File: src/rtl/rx_page_writer.sv
// rx_page_writer: serialises one multi-channel I/Q set per strobe into a
// ping-pong sample RAM (one {I,Q} word per clock), announces each filled page,
// tracks reader ownership of both pages and counts dropped sets.
module rx_page_writer #(
    parameter int CHANNELS = 2,
    parameter int SAMPLE_W = 24,
    parameter int PAGE_AW  = 8
) (
    input  logic                             clock,
    input  logic                             reset,
    input  logic                             run,
    input  logic                             in_strobe,
    input  logic [CHANNELS*2*SAMPLE_W-1:0]   in_iq,
    input  logic                             page_ack,
    input  logic                             page_ack_id,
    output logic [2*SAMPLE_W-1:0]            ram_wr_data,
    output logic [PAGE_AW:0]                 ram_wr_addr,
    output logic                             ram_wen,
    output logic                             page_done,
    output logic                             page_done_id,
    output logic [1:0]                       page_full,
    output logic                             overrun,
    output logic [15:0]                      drop_count
);

    localparam int WORD_W = 2 * SAMPLE_W;
    localparam int CH_W   = (CHANNELS > 1) ? $clog2(CHANNELS) : 1;
    localparam logic [CH_W-1:0] CH_LAST = CH_W'(CHANNELS - 1);

    typedef enum logic {
        IDLE  = 1'b0,
        WRITE = 1'b1
    } state_t;

    state_t                     state;
    state_t                     state_nx;
    logic                       page;
    logic [PAGE_AW-1:0]         word_idx;
    logic [CH_W-1:0]            ch;
    logic [CHANNELS*WORD_W-1:0] set_p0;

    logic last_ch;
    logic wrap_wr;
    logic target_page;
    logic accept;
    logic drop;

    // Saturating increment for the dropped-set counter.
    function automatic logic [15:0] sat_inc(input logic [15:0] v);
        return (v == 16'hFFFF) ? v : v + 16'd1;
    endfunction

    // Next-state decode: accept/drop decisions and the RAM write strobe.
    always_comb begin
        state_nx = state;
        accept   = 1'b0;
        drop     = 1'b0;
        ram_wen  = 1'b0;
        last_ch  = (ch == CH_LAST);
        wrap_wr  = (state == WRITE) && (word_idx == {PAGE_AW{1'b1}});
        // A set accepted on the last word of a page lands on the other page.
        target_page = wrap_wr ? ~page : page;
        case (state)
            IDLE: begin
                if (in_strobe) begin
                    if (!page_full[page]) begin
                        accept   = 1'b1;
                        state_nx = WRITE;
                    end else begin
                        drop = 1'b1;
                    end
                end
            end
            WRITE: begin
                ram_wen = 1'b1;
                if (last_ch) begin
                    if (in_strobe && !page_full[target_page]) begin
                        accept   = 1'b1;
                        state_nx = WRITE;
                    end else begin
                        drop     = in_strobe;
                        state_nx = IDLE;
                    end
                end else begin
                    drop = in_strobe;
                end
            end
            default: state_nx = IDLE;
        endcase
        // Receiver off: abort, rewind, and neither accept nor count strobes.
        if (!run) begin
            state_nx = IDLE;
            accept   = 1'b0;
            drop     = 1'b0;
        end
    end

    // FSM state register.
    always_ff @(posedge clock or posedge reset) begin
        if (reset) begin
            state <= IDLE;
        end else begin
            state <= state_nx;
        end
    end

    // Write pointer, page ownership, page announcement and drop bookkeeping.
    always_ff @(posedge clock or posedge reset) begin
        if (reset) begin
            page         <= 1'b0;
            word_idx     <= '0;
            ch           <= '0;
            page_full    <= 2'b00;
            page_done    <= 1'b0;
            page_done_id <= 1'b0;
            overrun      <= 1'b0;
            drop_count   <= 16'd0;
        end else if (!run) begin
            page      <= 1'b0;
            word_idx  <= '0;
            ch        <= '0;
            page_full <= 2'b00;
            page_done <= 1'b0;
            overrun   <= 1'b0;
        end else begin
            page_done <= 1'b0;
            if (page_ack) begin
                page_full[page_ack_id] <= 1'b0;
            end
            if (state == WRITE) begin
                word_idx <= word_idx + 1'b1;
                ch       <= last_ch ? '0 : ch + 1'b1;
                // Filling the page takes priority over an ack of the same page.
                if (wrap_wr) begin
                    page_full[page] <= 1'b1;
                    page_done       <= 1'b1;
                    page_done_id    <= page;
                    page            <= ~page;
                end
            end
            if (drop) begin
                overrun    <= 1'b1;
                drop_count <= sat_inc(drop_count);
            end
        end
    end

    // Captured set; data only, so it carries no reset.
    always_ff @(posedge clock) begin
        if (accept) begin
            set_p0 <= in_iq;
        end
    end

    assign ram_wr_addr = {page, word_idx};
    assign ram_wr_data = ram_wen ? set_p0[int'(ch)*WORD_W +: WORD_W] : '0;

endmodule
File: config.mk
export PLATFORM = asap7
export DESIGN_NAME = rx_page_writer
export DESIGN_NICKNAME = d
export VERILOG_FILES = /design/src/rtl/rx_page_writer.sv
export SDC_FILE = /design/constraint.sdc
export NUM_CORES = 1
export LEC_CHECK = 0
export BUFFER_PORTS_ARGS = -buffer_cell BUFx2_ASAP7_75t_R
export CAP_MARGIN = 15
export CORE_ASPECT_RATIO = 0.8
export CORE_UTILIZATION = 45
export CORNER = TC
export DETAILED_ROUTE_END_ITERATION = 7
export GPL_TIMING_DRIVEN = 0
export HOLD_SLACK_MARGIN = 10.0
export PLACE_DENSITY = 0.67
export SYNTH_ARGS = -nofsm -noshare
export SYNTH_HDL_FRONTEND = slang
export SYNTH_SLANG_ARGS = --single-unit
File: constraint.sdc
# times in ps, capacitances in fF
create_clock -name clock -period 400 [get_ports clock]
set_input_delay 20 -clock clock [delete_from_list [all_inputs] [get_ports clock]]
set_output_delay 20 -clock clock [all_outputs]
set_load 1 [all_outputs]
# ---- Yosys cells after proc, flatten, opt, wreduce, memory -nomap -nowiden
# Cells that the tools add are included.
# Widths: inputs -> output; s select.
dict set report op_classes {
  addsub 3
  multipliers 1
  div 0
  magnitude_cmp 5
  n_eq_ne 4
  n_shift 1
  mux 43
  bitwise 6
  n_reduce_logical 7
}
# cell count
set op_table {}
lappend op_table {{$shiftx 96x8->48} 1}
lappend op_table {{$mux 48} 1}
lappend op_table {{$mux 1} 30}
lappend op_table {{$add 16x1->16 const B} 1}
lappend op_table {{$eq 16x16->1 const B} 1}
lappend op_table {{$mux 8} 2}
lappend op_table {{$mux 2} 5}
lappend op_table {{$add 8x1->8 const B} 1}
lappend op_table {{$eq 8x8->1 const B} 1}
lappend op_table {{$lt 1x2->1 const B} 3}
lappend op_table {{$pmux 1 s2} 3}
lappend op_table {{$reduce_and 3->1} 2}
lappend op_table {{$logic_and 1x1->1} 4}
lappend op_table {{$ne 2x1->1 const B} 2}
lappend op_table {{$mul 1x2->3 const B} 1}
lappend op_table {{$not 1->1} 3}
lappend op_table {{$and 2x2->2} 1}
lappend op_table {{$demux 1 s1} 2}
lappend op_table {{$ge 1x1->1 const B} 2}
lappend op_table {{$not 2->2} 1}
lappend op_table {{$or 2x2->2} 1}
lappend op_table {{$add 1x1->1 const B} 1}
lappend op_table {{$logic_not 1->1} 1}
dict set report word_totals {
  ff_bits 128
  latchBits 0
  ramBits 0
  rom_bits 0
  in_bits 102
  wordCells 80
  memories 0
}

# ---- Depth between registers and ports, before layout
# Gate-level depths: netlist of the first run.
dict set report logic_depth {
  depth_word 13
  depth_mapped 9
  ltp_nobuf 6
}

# ---- Worst setup path after synthesis of the first run
# OpenSTA, ideal clock, no wires.
dict set report synth_path {
  path_kind {register -> register}
  startpoint {register state}
  endpoint {register set_p0[41]}
  setup_ps 17.5
  arrival_ps 331.3
  t_required_ps 382.5
  slack_ps 51.2
  stages_incl_launch_ff 10
  synth_period_minus_slack_ps 348.8
  cell_sequence {DFFASRHQNx1 > OR5x1 > BUFx3 > OR3x1 > OR3x1 > AO31x2 > BUFx12f > BUFx6f > NAND2x1 > OA21x2}
}
dict set report synth_between {
  elab_chain_len 10
  elab_cells_between_ends 11
}
# item line_no
set synth_lines {}
lappend synth_lines {{from (decl)} 35} ;# state_t state;
lappend synth_lines {{from (signal assigned)} 103} ;# state <= state_nx;
lappend synth_lines {{$logic_and 1x1->1} 60} ;# wrap_wr = (state == WRITE) && (word_idx == {PAGE_AW{1'b1}});
lappend synth_lines {{$mux 1} --}
lappend synth_lines {{$mux 1 (implied by the code) (2 in series)} 77} ;# if (in_strobe && !page_full[target_page]) begin
lappend synth_lines {{$logic_not 1->1} 77}
lappend synth_lines {{$logic_and 1x1->1} 77}
lappend synth_lines {{$mux 1} 77}
lappend synth_lines {{$mux 1} 76} ;# if (last_ch) begin
lappend synth_lines {{$pmux 1 s2 *} 63} ;# case (state)
lappend synth_lines {{$mux 1 *} 91} ;# if (!run) begin
lappend synth_lines {{to (signal assigned)} 151} ;# set_p0 <= in_iq;
lappend synth_lines {{to (decl)} 40} ;# logic [CHANNELS*WORD_W-1:0] set_p0;
# Every way passes the cells marked *; elsewhere a longest branch is shown, timed or not. The select of a mux whose other input is x is not followed.
# A chain may end at the register's enable or synchronous reset.

# ---- Worst setup path in the final report of the first run
dict set report layout_path {
  startpoint {register state}
  endpoint {register set_p0[85]}
}
# The elaborated chain is that of the path after synthesis.

==> summary.txt, run 1 <==
Logic synthesis
  • Yosys warning total: 1
  • Sequential share of the synthesized area: 0.463
  • Number of synthesized register bits: 128
  • Avg Inst Size Synth: approximately 0.14 um^2
  • Gate Count Post-Synth: 640
  • Mapped Area: just under 90 um^2
  • Yosys cell types: 26
  • Prevailing post-synth register cell: DFFHQNx1
  • Fraction of registers with async set/reset: 0.250

Critical path
  • CP Buf/Inv Count: 4
  • Setup crit end: set_p0[85]
  • Most common cell on crit path: OR3x1
  • Reg-to-Reg End: set_p0[85]
  • Top Family by Delay on Critical Path: simple AND/OR/NAND/NOR gates
  • Slowest stage cell, crit path: DFFASRHQNx1
  • Required time of the critical path: between 400 and 500 ps
  • CP Max Fanout: 10
  • Setup slack, reg-to-reg: approximately 9.5 ps
  • Max stage delay on crit path: 79 ps
  • Critical path endpoint category: register
  • Crit Path Class: reg2reg
  • R2R depth: 10
  • Worst path cell trace: OR5x1, BUFx3, OR3x1, OR3x1, AO31x2, BUFx12f, BUFx6f, NAND2x1, OA21x2, BUFx2
  • Crit path launch type: register
  • WP depth: 10
  • Reg-to-Reg Start: state
  • Crit. Startpoint: state
  • WP data arrival: between 400 and 500 ps

Clock network
  • Clock insertion delay at the later pin of the skew report: approximately 84 ps
  • PostCTS Resize Cnt: 0
  • CTS tree: built
  • TritonCTS Sinks: around 130
  • TritonCTS buffer count: 17
  • # H-tree levels: 4
  • CTS root buf: BUFx4
  • Clk pin slew, worst setup/hold paths: approximately 15 ps
  • Maximum clock path buffer count: 2

Global route
  • Largest net degree at the start of global routing: 33
  • Overflow after GRT: 0
  • GRT Total Usage: 0.102
  • First-pass GRT wire length: 3310 um
  • Vias in the first global route: slightly above 7k

Power and ir drop
  • Switching share of power: 0.291
  • Switching power: approximately 430 uW
  • PwrDens: ~11000 nW/um^2
  • Internal power: ~1000 uW
  • Gate power share: 0.355
  • Clock share of power: 0.268
  • Leakage power: ~0.12 uW
  • Total power: approximately 1500 uW
  • VDD IR-drop max: about 5.3 mV
  • Seq pwr share: 0.377

Floorplan
  • Io pins: 181
  • Initial Utilization: 0.462
  • CORE AREA: between 150 and 200 um^2
  • DIE AREA: roughly 250 um^2
  • Die height: around 14 um
  • # rows: 45
  • Die width: around 18 um

Final layout
  • Most frequent cells in the layout: BUFx2, NAND2x1, OA21x2
  • Filler instances: approximately 900
  • Syn-to-layout area delta: 59.0%
  • Final Util: 0.735
  • Most common cell after layout, fill and taps aside: BUFx2
  • Ratio of cells with drive above 1 in the final layout: 0.650
  • Antenna diodes: 0
  • Nets: between 1k and 1.5k

STA
  • Hold Fails Final Rpt: 0
  • Period minus WS final: between 300 and 400 ps
  • Worst-margin pin slew: ~290 ps
  • Max Slew Vio Count: 0
  • Setup violators final: 0
  • Period utilization: 0.976
  • Headroom to the max-slew limit: 0.109
  • Max Clock Freq: ~2.6 GHz
  • Final hold slack: about 11 ps
  • Final worst slack: 9.51 ps
  • Clock Skew: approximately 5.9 ps

Route
  • Post-DR vias/cell: ~6
  • Detailed Routing Iterations Pass 1: 4
  • Routed wire length: approximately 2400 um
  • Avg WL per Cell: about 1.7 um
  • DR vias: between 8k and 9k
  • Post-route ant nets: 0
  • Iteration-0 DRC Markers: 74
  • DR DRC count: 0

Place
  • Gp weighted congestion: 0.548
  • # port buffers: 180
  • Dpl ws: 21.0 ps
  • Post-DP HPWL: ~1400 um

Min path
  • Min-Delay Path Class: in2async

Run status
  • Status: completed

Job
  • Max_cap viols: 0
-- layout make-up --
type / instances / area [um^2] / share of cell area
timing repair buffer: 576 / 42.0 / 0.305
sequential: 128 / 40.1 / 0.291
multi-input combinational: 386 / 38.4 / 0.279
clock buffer: 25 / 4.58 / 0.0332
buffer: 42 / 4.46 / 0.0324
inverter: 83 / 3.63 / 0.0263
tap: 90 / 2.62 / 0.0190
tie: 32 / 1.40 / 0.0102
clock inverter: 7 / 0.569 / 0.00413
-- kinds of logic (layout without fill, tap and decap cells) --
kind of cell,Yosys count,count (layout),share of synthesized area
xor gates and xnor gates,14,14,0.0259
DFF,128,128,0.463
AOI/OAI and AO/OA,160,160,0.198
and+or+nand+nor,212,212,0.219
buffers and inverters,125,733,0.0934
other,1,32,0.000505
-- stage by stage --
step,setup TNS [ps],area [um^2],instances
detailed placement,0,104,941
floorplan,0,88.0,671
global route,-0.0877,138,1369
global placement,0,104,941
CTS,0,123,1168
finish,0,138,1369
-- flip-flops by register name, summed over array words and instances (netlist names) --
| signal | count |
|---|---|
| set_p0 | 96 |
| drop_count | 16 |
| word_idx | 8 |
| page_full | 2 |
| ch | 1 |
| overrun | 1 |
| page | 1 |
| page_done | 1 |
| page_done_id | 1 |
| state | 1 |
-- layer usage --
layer  track usage  wire, um  vias to the layer above
M6               0         0                        0
M5          0.0410       111                        0
M7               0         0                        -
M4          0.0391       229                      121
M1               -         -                     3295
M3           0.194      1190                      506
M2           0.227       859                     4282
-- cells in the mapped netlist, types with 2 or more instances --
cell type / instances / area, um^2
NAND2x1: 154 / 13.5
OA21x2: 104 / 10.6
DFFHQNx1: 96 / 28.0
INVx1: 83 / 3.63
OA211x2: 48 / 5.60
DFFASRHQNx1: 32 / 12.1
BUFx2: 20 / 1.46
OR3x1: 16 / 1.40
BUFx6f: 15 / 2.19
XNOR2x2: 12 / 1.92
AND2x2: 8 / 0.700
OR4x1: 8 / 0.816
AND3x1: 7 / 0.612
OR5x1: 7 / 0.816
BUFx3: 5 / 0.437
NOR2x1: 5 / 0.437
OR2x2: 5 / 0.437
OAI21x1: 4 / 0.467
AO21x1: 3 / 0.262
XOR2x2: 2 / 0.321
-- power groups by stage --
stage	registers, uW	clock network, uW	logic [uW]
after CTS	556	400	462
after floorplan	559	0	299
final	557	396	524
after global placement	565	0	386
after detailed placement	566	0	389
after global routing	562	413	548
-- how the worst min path moves through the flow --
stage	to	slack, ps	depth (start not counted)
final	page_done	11	2
after global routing	set_p0[24]	10	5
after CTS	set_p0[53]	-40	2
after detailed placement	word_idx[6]	47	2
after global placement	word_idx[6]	47	2
after floorplan	word_idx[6]	22	1
-- what timing repair did --
item / 4_1_cts / 5_1_grt
hold buffers: 195 / 198
setup buffers: 0 / 3
setup endpoints to repair: 0 / 61
endpoints found under the hold margin: 113 / 102
-- worst register-to-register path: stages (launching register included) --
cell and delay (ps):
DFFASRHQNx1 79, OR5x1 49, BUFx3 27, OR3x1 41
OR3x1 38, AO31x2 30, BUFx12f 25, BUFx6f 27
NAND2x1 18, OA21x2 25, BUFx2 19
Power figures use the tool's default switching activity.
==> run 2: changes to the inputs <==
PLACE_DENSITY = 0.72   (was 0.67)
==> run 2 against run 1 <==
Effect of this change: sequential share of layout area decreased by 0.34 points; register-to-register slack worse by 8 ps; via count rose by 1.6%; clock power grew 12%; flip-flop and latch count unchanged; routed wire length increased by 5.5%; critical path depth did not move; power grew 3.6%; worst setup slack worse by 7.9 ps; clock skew down 0.64 ps; critical path type unchanged.
==> summary.txt, run 2 (synthesized netlist as in run 1, its figures left out) <==
Run status
  • Status: completed (unchanged)

Clock network
  • Clk pin slew, worst setup/hold paths: 16 ps (was 15 ps)
  • TritonCTS buffer count: 17 (unchanged)
  • CTS tree: built (unchanged)
  • TritonCTS Sinks: 128 (unchanged)
  • # H-tree levels: 4 (unchanged)
  • Clock insertion delay at the later pin of the skew report: 84 ps (about the same)
  • Maximum clock path buffer count: 2 (unchanged)
  • CTS root buf: BUFx4 (unchanged)

Min path
  • Worst hold path cell count: 5
  • Hold EP: set_p0[0]
  • Min-Delay Path Class: in2reg (was in2async)
  • Hold path start: in_iq[0]

Global route
  • Most Crowded Layer GR: M2 (unchanged)
  • Vias in the first global route: 6930 (was 7114)
  • Overflow after GRT: 0 (unchanged)
  • GR Util M3: 0.192 (was 0.194)
  • M4 Resource Use GR: 0.0377 (was 0.0391)
  • Largest net degree at the start of global routing: 33 (unchanged)
  • First-pass GRT wire length: 3310 um (about the same)
  • GR Util M2: 0.232 (was 0.227)
  • GRT Total Usage: 0.102 (about the same)

Critical path
  • Top Family by Delay on Critical Path: simple AND/OR/NAND/NOR gates (unchanged)
  • Reg-to-Reg End: set_p0[72] (was set_p0[85])
  • CP Max Fanout: 10 (unchanged)
  • CP Buf/Inv Count: 4 (unchanged)
  • Most common cell on crit path: OR3x1 (unchanged)
  • Reg-to-Reg Start: state (unchanged)
  • R2R depth: 10 (unchanged)
  • Crit path launch type: register (unchanged)
  • Slowest stage cell, crit path: DFFASRHQNx1 (unchanged)
  • Worst path cell trace: OR5x1, BUFx3, OR3x1, OR3x1, AO31x2, BUFx12f, BUFx6f, NAND2x1, OA21x2, BUFx2 (unchanged)
  • Setup slack, reg-to-reg: 2 ps (was 10 ps)
  • Max stage delay on crit path: 76 ps (was 79 ps)
  • WP data arrival: 468 ps (was 460 ps)
  • Critical path endpoint category: register (unchanged)
  • Required time of the critical path: 469 ps (about the same)
  • Crit Path Class: reg2reg (unchanged)

Final layout
  • Ratio of cells with drive above 1 in the final layout: 0.650 (about the same)
  • Biggest regs: set_p0 (96), drop_count (16), word_idx (8) (unchanged)
  • Register area: 40.1 um^2 (unchanged)
  • Top reg by flops: set_p0 (unchanged)
  • Antenna diodes: 0 (unchanged)
  • Max FFs per register: 96 (unchanged)
  • Most frequent cells in the layout: BUFx2, NAND2x1, OA21x2 (unchanged)
  • Syn-to-layout area delta: 60.9% (was 59.0%)
  • Most common cell after layout, fill and taps aside: BUFx2 (unchanged)
  • Filler instances: 824 (was 896)
  • Nets: 1370 (was 1368)
  • Area occupied by multi-input gates: 38.4 um^2 (unchanged)
  • Final Util: 0.743 (was 0.735)

Floorplan
  • Die height: 14.4 um (unchanged)
  • CORE AREA: 188 um^2 (unchanged)
  • # rows: 45 (unchanged)
  • Io pins: 181 (unchanged)
  • Die width: 17.5 um (unchanged)
  • Initial Utilization: 0.462 (unchanged)
  • DIE AREA: 252 um^2 (unchanged)

Route
  • Iteration-0 DRC Markers: 130 (was 74)
  • DR vias: 8332 (was 8204)
  • DR DRC count: 0 (unchanged)
  • Detailed Routing Iterations Pass 1: 4 (unchanged)
  • Post-route ant nets: 0 (unchanged)
  • Post-DR vias/cell: 6.08 (was 5.99)
  • Routed wire length: 2520 um (was 2390 um)
  • Avg WL per Cell: 1.84 um (was 1.74 um)

STA
  • Max Slew Vio Count: 0 (unchanged)
  • Period minus WS final: 398 ps (was 390 ps)
  • Worst-margin pin slew: 280 ps (was 285 ps)
  • Max Clock Freq: 2.51 GHz (was 2.56 GHz)
  • Clock Skew: 5.22 ps (was 5.86 ps)
  • Headroom to the max-slew limit: 0.124 (was 0.109)
  • Hold Fails Final Rpt: 0 (unchanged)
  • Final hold slack: 12.9 ps (was 11.1 ps)
  • Period utilization: 0.996 (was 0.976)
  • Setup violators final: 0 (unchanged)

Power and ir drop
  • PwrDens: 11000 nW/um^2 (was 10700 nW/um^2)
  • Leakage power: 0.124 uW (was 0.122 uW)
  • VDD IR-drop max: 4.84 mV (was 5.34 mV)

Job
  • Max_cap viols: 0 (unchanged)

Place
  • Post-DP HPWL: 1410 um (was 1450 um)
  • # port buffers: 180 (unchanged)
  • Gp weighted congestion: 0.561 (was 0.548)
-- run 2: cell count changes in the layout (fill, tap and decap cells not counted), sizes merged --
cell | previous run | this run
BUF | 643 | 640
CKINVDC | 0 | 4
INV | 90 | 91
-- run 2: worst max path at each step --
stage	endpoint	slack, ps	startpoint	cells past startpoint
after CTS	set_p0[69]	6	state	10
after floorplan	set_p0[41]	51	state	9
after global routing	set_p0[72]	-6	state	10
after global placement	set_p0[71]	25	state	9
after detailed placement	set_p0[32]	22	state	9
final	set_p0[72]	2	state	10
-- run 2: metrics by stage --
| stage | power [uW] | worst slack (ps) | TNS [ps] | instances | instance area, um^2 |
|---|---|---|---|---|---|
| floorplan | 858 | 51.2 | 0 | 671 | 88.0 |
| detailed placement | 954 | 22.3 | 0 | 941 | 104 |
| global placement | 952 | 24.8 | 0 | 941 | 104 |
| finish | 1530 | 1.58 | 0 | 1371 | 139 |
| global route | 1570 | -5.61 | -11.9 | 1371 | 139 |
| CTS | 1460 | 6.21 | 0 | 1168 | 125 |
-- run 2: cell type report --
type                    instances  area share
repair buffers                578       0.303
flip-flops and latches        128       0.288
multi-input cells             386       0.275
plain buffers                  42      0.0320
clock buffers                  20      0.0319
inverters                      83      0.0260
well taps                      90      0.0188
clock inverters                12      0.0155
tie cells                      32      0.0100
-- run 2: layer usage --
metal,wire [um],vias up,share of wire
M1,-,3299,-
M4,260,118,0.10
M2,881,4384,0.35
M7,0,-,0
M6,0,0,0
M3,1260,531,0.50
M5,116,0,0.046
-- run 2: timing repair --
item                                    in CTS  in global routing
gates resized for setup                      0                  0
setup buffers                                0                  4
endpoints found under the setup margin       0                 57
hold buffers                               195                199
hold endpoints to repair                   145                106
-- run 2: power breakdown --
group          leakage, uW  switching [uW]  total (uW)  internal (uW)
logic               0.0884             208         530            323
registers           0.0267            70.1         557            487
clock network      0.00845             189         444            255
-- run 2: worst register-to-register path: cells and delay by family (launching register included) --
| kind | cells | stage delay [ps] |
|---|---|---|
| and+or+nand+nor | 4 | 151 |
| buffers and inverters | 4 | 100 |
| DFF | 1 | 76 |
| AOI/OAI and AO/OA | 2 | 57 |
==> run 3: changes to the inputs <==
CTS_BUF_LIST = BUFx8_ASAP7_75t_R BUFx16f_ASAP7_75t_R   (was unset)
==> run 3 against run 2 <==
Effect of this change: flip-flop and latch count unchanged; die area unchanged; combinational power is 4.3% lower; power rose by 5.3%; critical path type unchanged; worst setup slack improved by 4.9 ps; largest power group unchanged; clock skew increased by 0.72 ps; routed wire length decreased by 11%.
==> summary.txt, run 3 (synthesized netlist as in run 1, its figures left out) <==
Route
  • DR vias: 7747 (was 8332)
  • Routed wl M3: 1060 um (was 1260 um)
  • DR DRC count: 0 (unchanged)
  • Avg WL per Cell: 1.77 um (was 1.84 um)
  • Iteration-0 DRC Markers: 136 (was 130)
  • WL M2: 828 um (was 881 um)
  • Post-route ant nets: 0 (unchanged)
  • Detailed Routing Iterations Pass 1: 3 (was 4)
  • Post-DR vias/cell: 6.08 (about the same)
  • Routed wire length: 2250 um (was 2520 um)
  • M4 wire len: 259 um (was 260 um)

Final layout
  • Nets: 1273 (was 1370)
  • Most common cell after layout, fill and taps aside: BUFx2 (unchanged)
  • Final Util: 0.714 (was 0.743)
  • Syn-to-layout area delta: 54.6% (was 60.9%)
  • Antenna diodes: 0 (unchanged)
  • Max FFs per register: 96 (unchanged)
  • Design area: 134 um^2 (was 139 um^2)
  • Finished Layout Cells: 1274 (was 1371)
  • Ratio of cells with drive above 1 in the final layout: 0.622 (was 0.650)
  • Biggest regs: set_p0 (96), drop_count (16), word_idx (8) (unchanged)
  • Most frequent cells in the layout: BUFx2, NAND2x1, OA21x2 (unchanged)
  • Filler instances: 924 (was 824)
  • Top reg by flops: set_p0 (unchanged)

Global route
  • First-pass GRT wire length: 3320 um (was 3310 um)
  • Overflow after GRT: 0 (unchanged)
  • Largest net degree at the start of global routing: 33 (unchanged)
  • Vias in the first global route: 6923 (was 6930)
  • GRT Total Usage: 0.103 (was 0.102)

STA
  • Final setup TNS: 0 ps (unchanged)
  • Period utilization: 0.984 (was 0.996)
  • Period minus WS final: 394 ps (was 398 ps)
  • Max Slew Vio Count: 0 (unchanged)
  • Headroom to the max-slew limit: 0.155 (was 0.124)
  • Worst-margin pin slew: 270 ps (was 280 ps)
  • Hold Fails Final Rpt: 0 (unchanged)
  • Max Clock Freq: 2.54 GHz (was 2.51 GHz)
  • Clock Skew: 5.93 ps (was 5.22 ps)
  • Setup violators final: 0 (unchanged)
  • Final worst slack: 6.45 ps (was 1.58 ps)

Power and ir drop
  • VDD IR-drop max: 5.57 mV (was 4.84 mV)
  • Leakage power: 0.120 uW (was 0.124 uW)
  • Switching share of power: 0.296 (was 0.305)
  • Internal power: 1140 uW (was 1060 uW)
  • Switching power: 477 uW (was 467 uW)
  • Clock share of power: 0.340 (was 0.290)
  • Seq pwr share: 0.346 (was 0.364)
  • PwrDens: 12000 nW/um^2 (was 11000 nW/um^2)
  • Gate power share: 0.314 (was 0.346)

Place
  • Dpl ws: 22.3 ps (unchanged)
  • Dpl cells: 941 (unchanged)
  • Post-DP HPWL: 1410 um (unchanged)
  • Gp weighted congestion: 0.561 (unchanged)
  • Placed instance area: 104 um^2 (unchanged)
  • # port buffers: 180 (unchanged)

Clock network
  • TritonCTS buffer count: 17 (unchanged)
  • TritonCTS Sinks: 128 (unchanged)
  • Maximum clock path buffer count: 2 (unchanged)
  • CTS tree: built (unchanged)
  • # H-tree levels: 4 (unchanged)
  • CTS root buf: BUFx8 (was BUFx4)
  • Clk pin slew, worst setup/hold paths: 13 ps (was 16 ps)
  • PostCTS Resize Cnt: 0 (unchanged)
  • Clock insertion delay at the later pin of the skew report: 78 ps (was 84 ps)

Critical path
  • Critical path endpoint category: register (unchanged)
  • WP data arrival: 457 ps (was 468 ps)
  • Crit path launch type: register (unchanged)
  • Required time of the critical path: 463 ps (was 469 ps)
  • CP Max Fanout: 10 (unchanged)
  • Crit Path Class: reg2reg (unchanged)

Floorplan
  • Die height: 14.4 um (unchanged)
  • CORE AREA: 188 um^2 (unchanged)
  • # rows: 45 (unchanged)
  • Io pins: 181 (unchanged)
  • DIE AREA: 252 um^2 (unchanged)
  • Initial Utilization: 0.462 (unchanged)
  • Die width: 17.5 um (unchanged)

Run status
  • Status: completed (unchanged)

Min path
  • Min-Delay Path Class: in2async (was in2reg)

Job
  • Max_cap viols: 0 (unchanged)
==> run 3: cell type report <==
type	instances	area, um^2	area share
Tap cell	90	2.62	0.0196
Sequential cell	128	40.1	0.300
Clock inverter	13	2.23	0.0167
Buffer	42	4.46	0.0333
Multi-Input combinational cell	386	38.4	0.287
Inverter	83	3.63	0.0271
Tie cell	32	1.40	0.0104
Clock buffer	19	5.95	0.0444
Timing Repair Buffer	481	35.1	0.262
==> run 3: per-stage QoR <==
stage          hold WS [ps]  power [uW]
2_1_floorplan          21.6         858
3_3_place_gp           46.3         952
3_5_place_dp           46.6         954
4_1_cts               -34.3        1570
5_1_grt                13.2        1660
6_report               13.1        1610
==> run 3: power groups by stage <==
stage / combinational (uW) / clock, uW / sequential, uW
detailed placement: 389 / 0 / 565
floorplan: 299 / 0 / 559
global route: 531 / 565 / 563
CTS: 462 / 550 / 557
global placement: 388 / 0 / 564
finish: 507 / 548 / 558
==> run 3: routing by layer <==
layer	vias to the layer above	part of all wire	track usage
M7	-	0	0
M6	0	0	0
M5	0	0.044	0.0404
M4	114	0.12	0.0466
M3	497	0.47	0.188
M2	4031	0.37	0.232
M1	3105	-	-
==> run 3: critical path, stage by stage (launching register included) <==
cell and delay [ps]:
DFFASRHQNx1 76, OR5x1 48, BUFx3 27, OR3x1 41, OR3x1 43, AO31x2 32, BUFx12f 25, BUFx6f 25
NAND2x1 15, OA21x2 24, BUFx2 18
==> run 3: final timing paths <==
| kind | end | from | slack, ps | cells past startpoint |
|---|---|---|---|---|
| setup / recovery | set_p0[26] | state | 6 | 10 |
| hold reg to reg | drop_count[15] | drop_count[15] | 62 | 1 |
| min in group clock | overrun | in_strobe | 14 | 5 |
| max in group asynchronous | drop_count[15] | reset | 338 | 2 |
| hold / removal | page_done_id | reset | 13 | 2 |
| setup reg to reg | set_p0[26] | state | 6 | 10 |
==> run 3: timing repair <==
action | CTS | global route
hold buffers | 195 | 102
hold endpoints to repair | 112 | 41
setup buffers | 0 | 4
setup endpoints to repair | 0 | 57
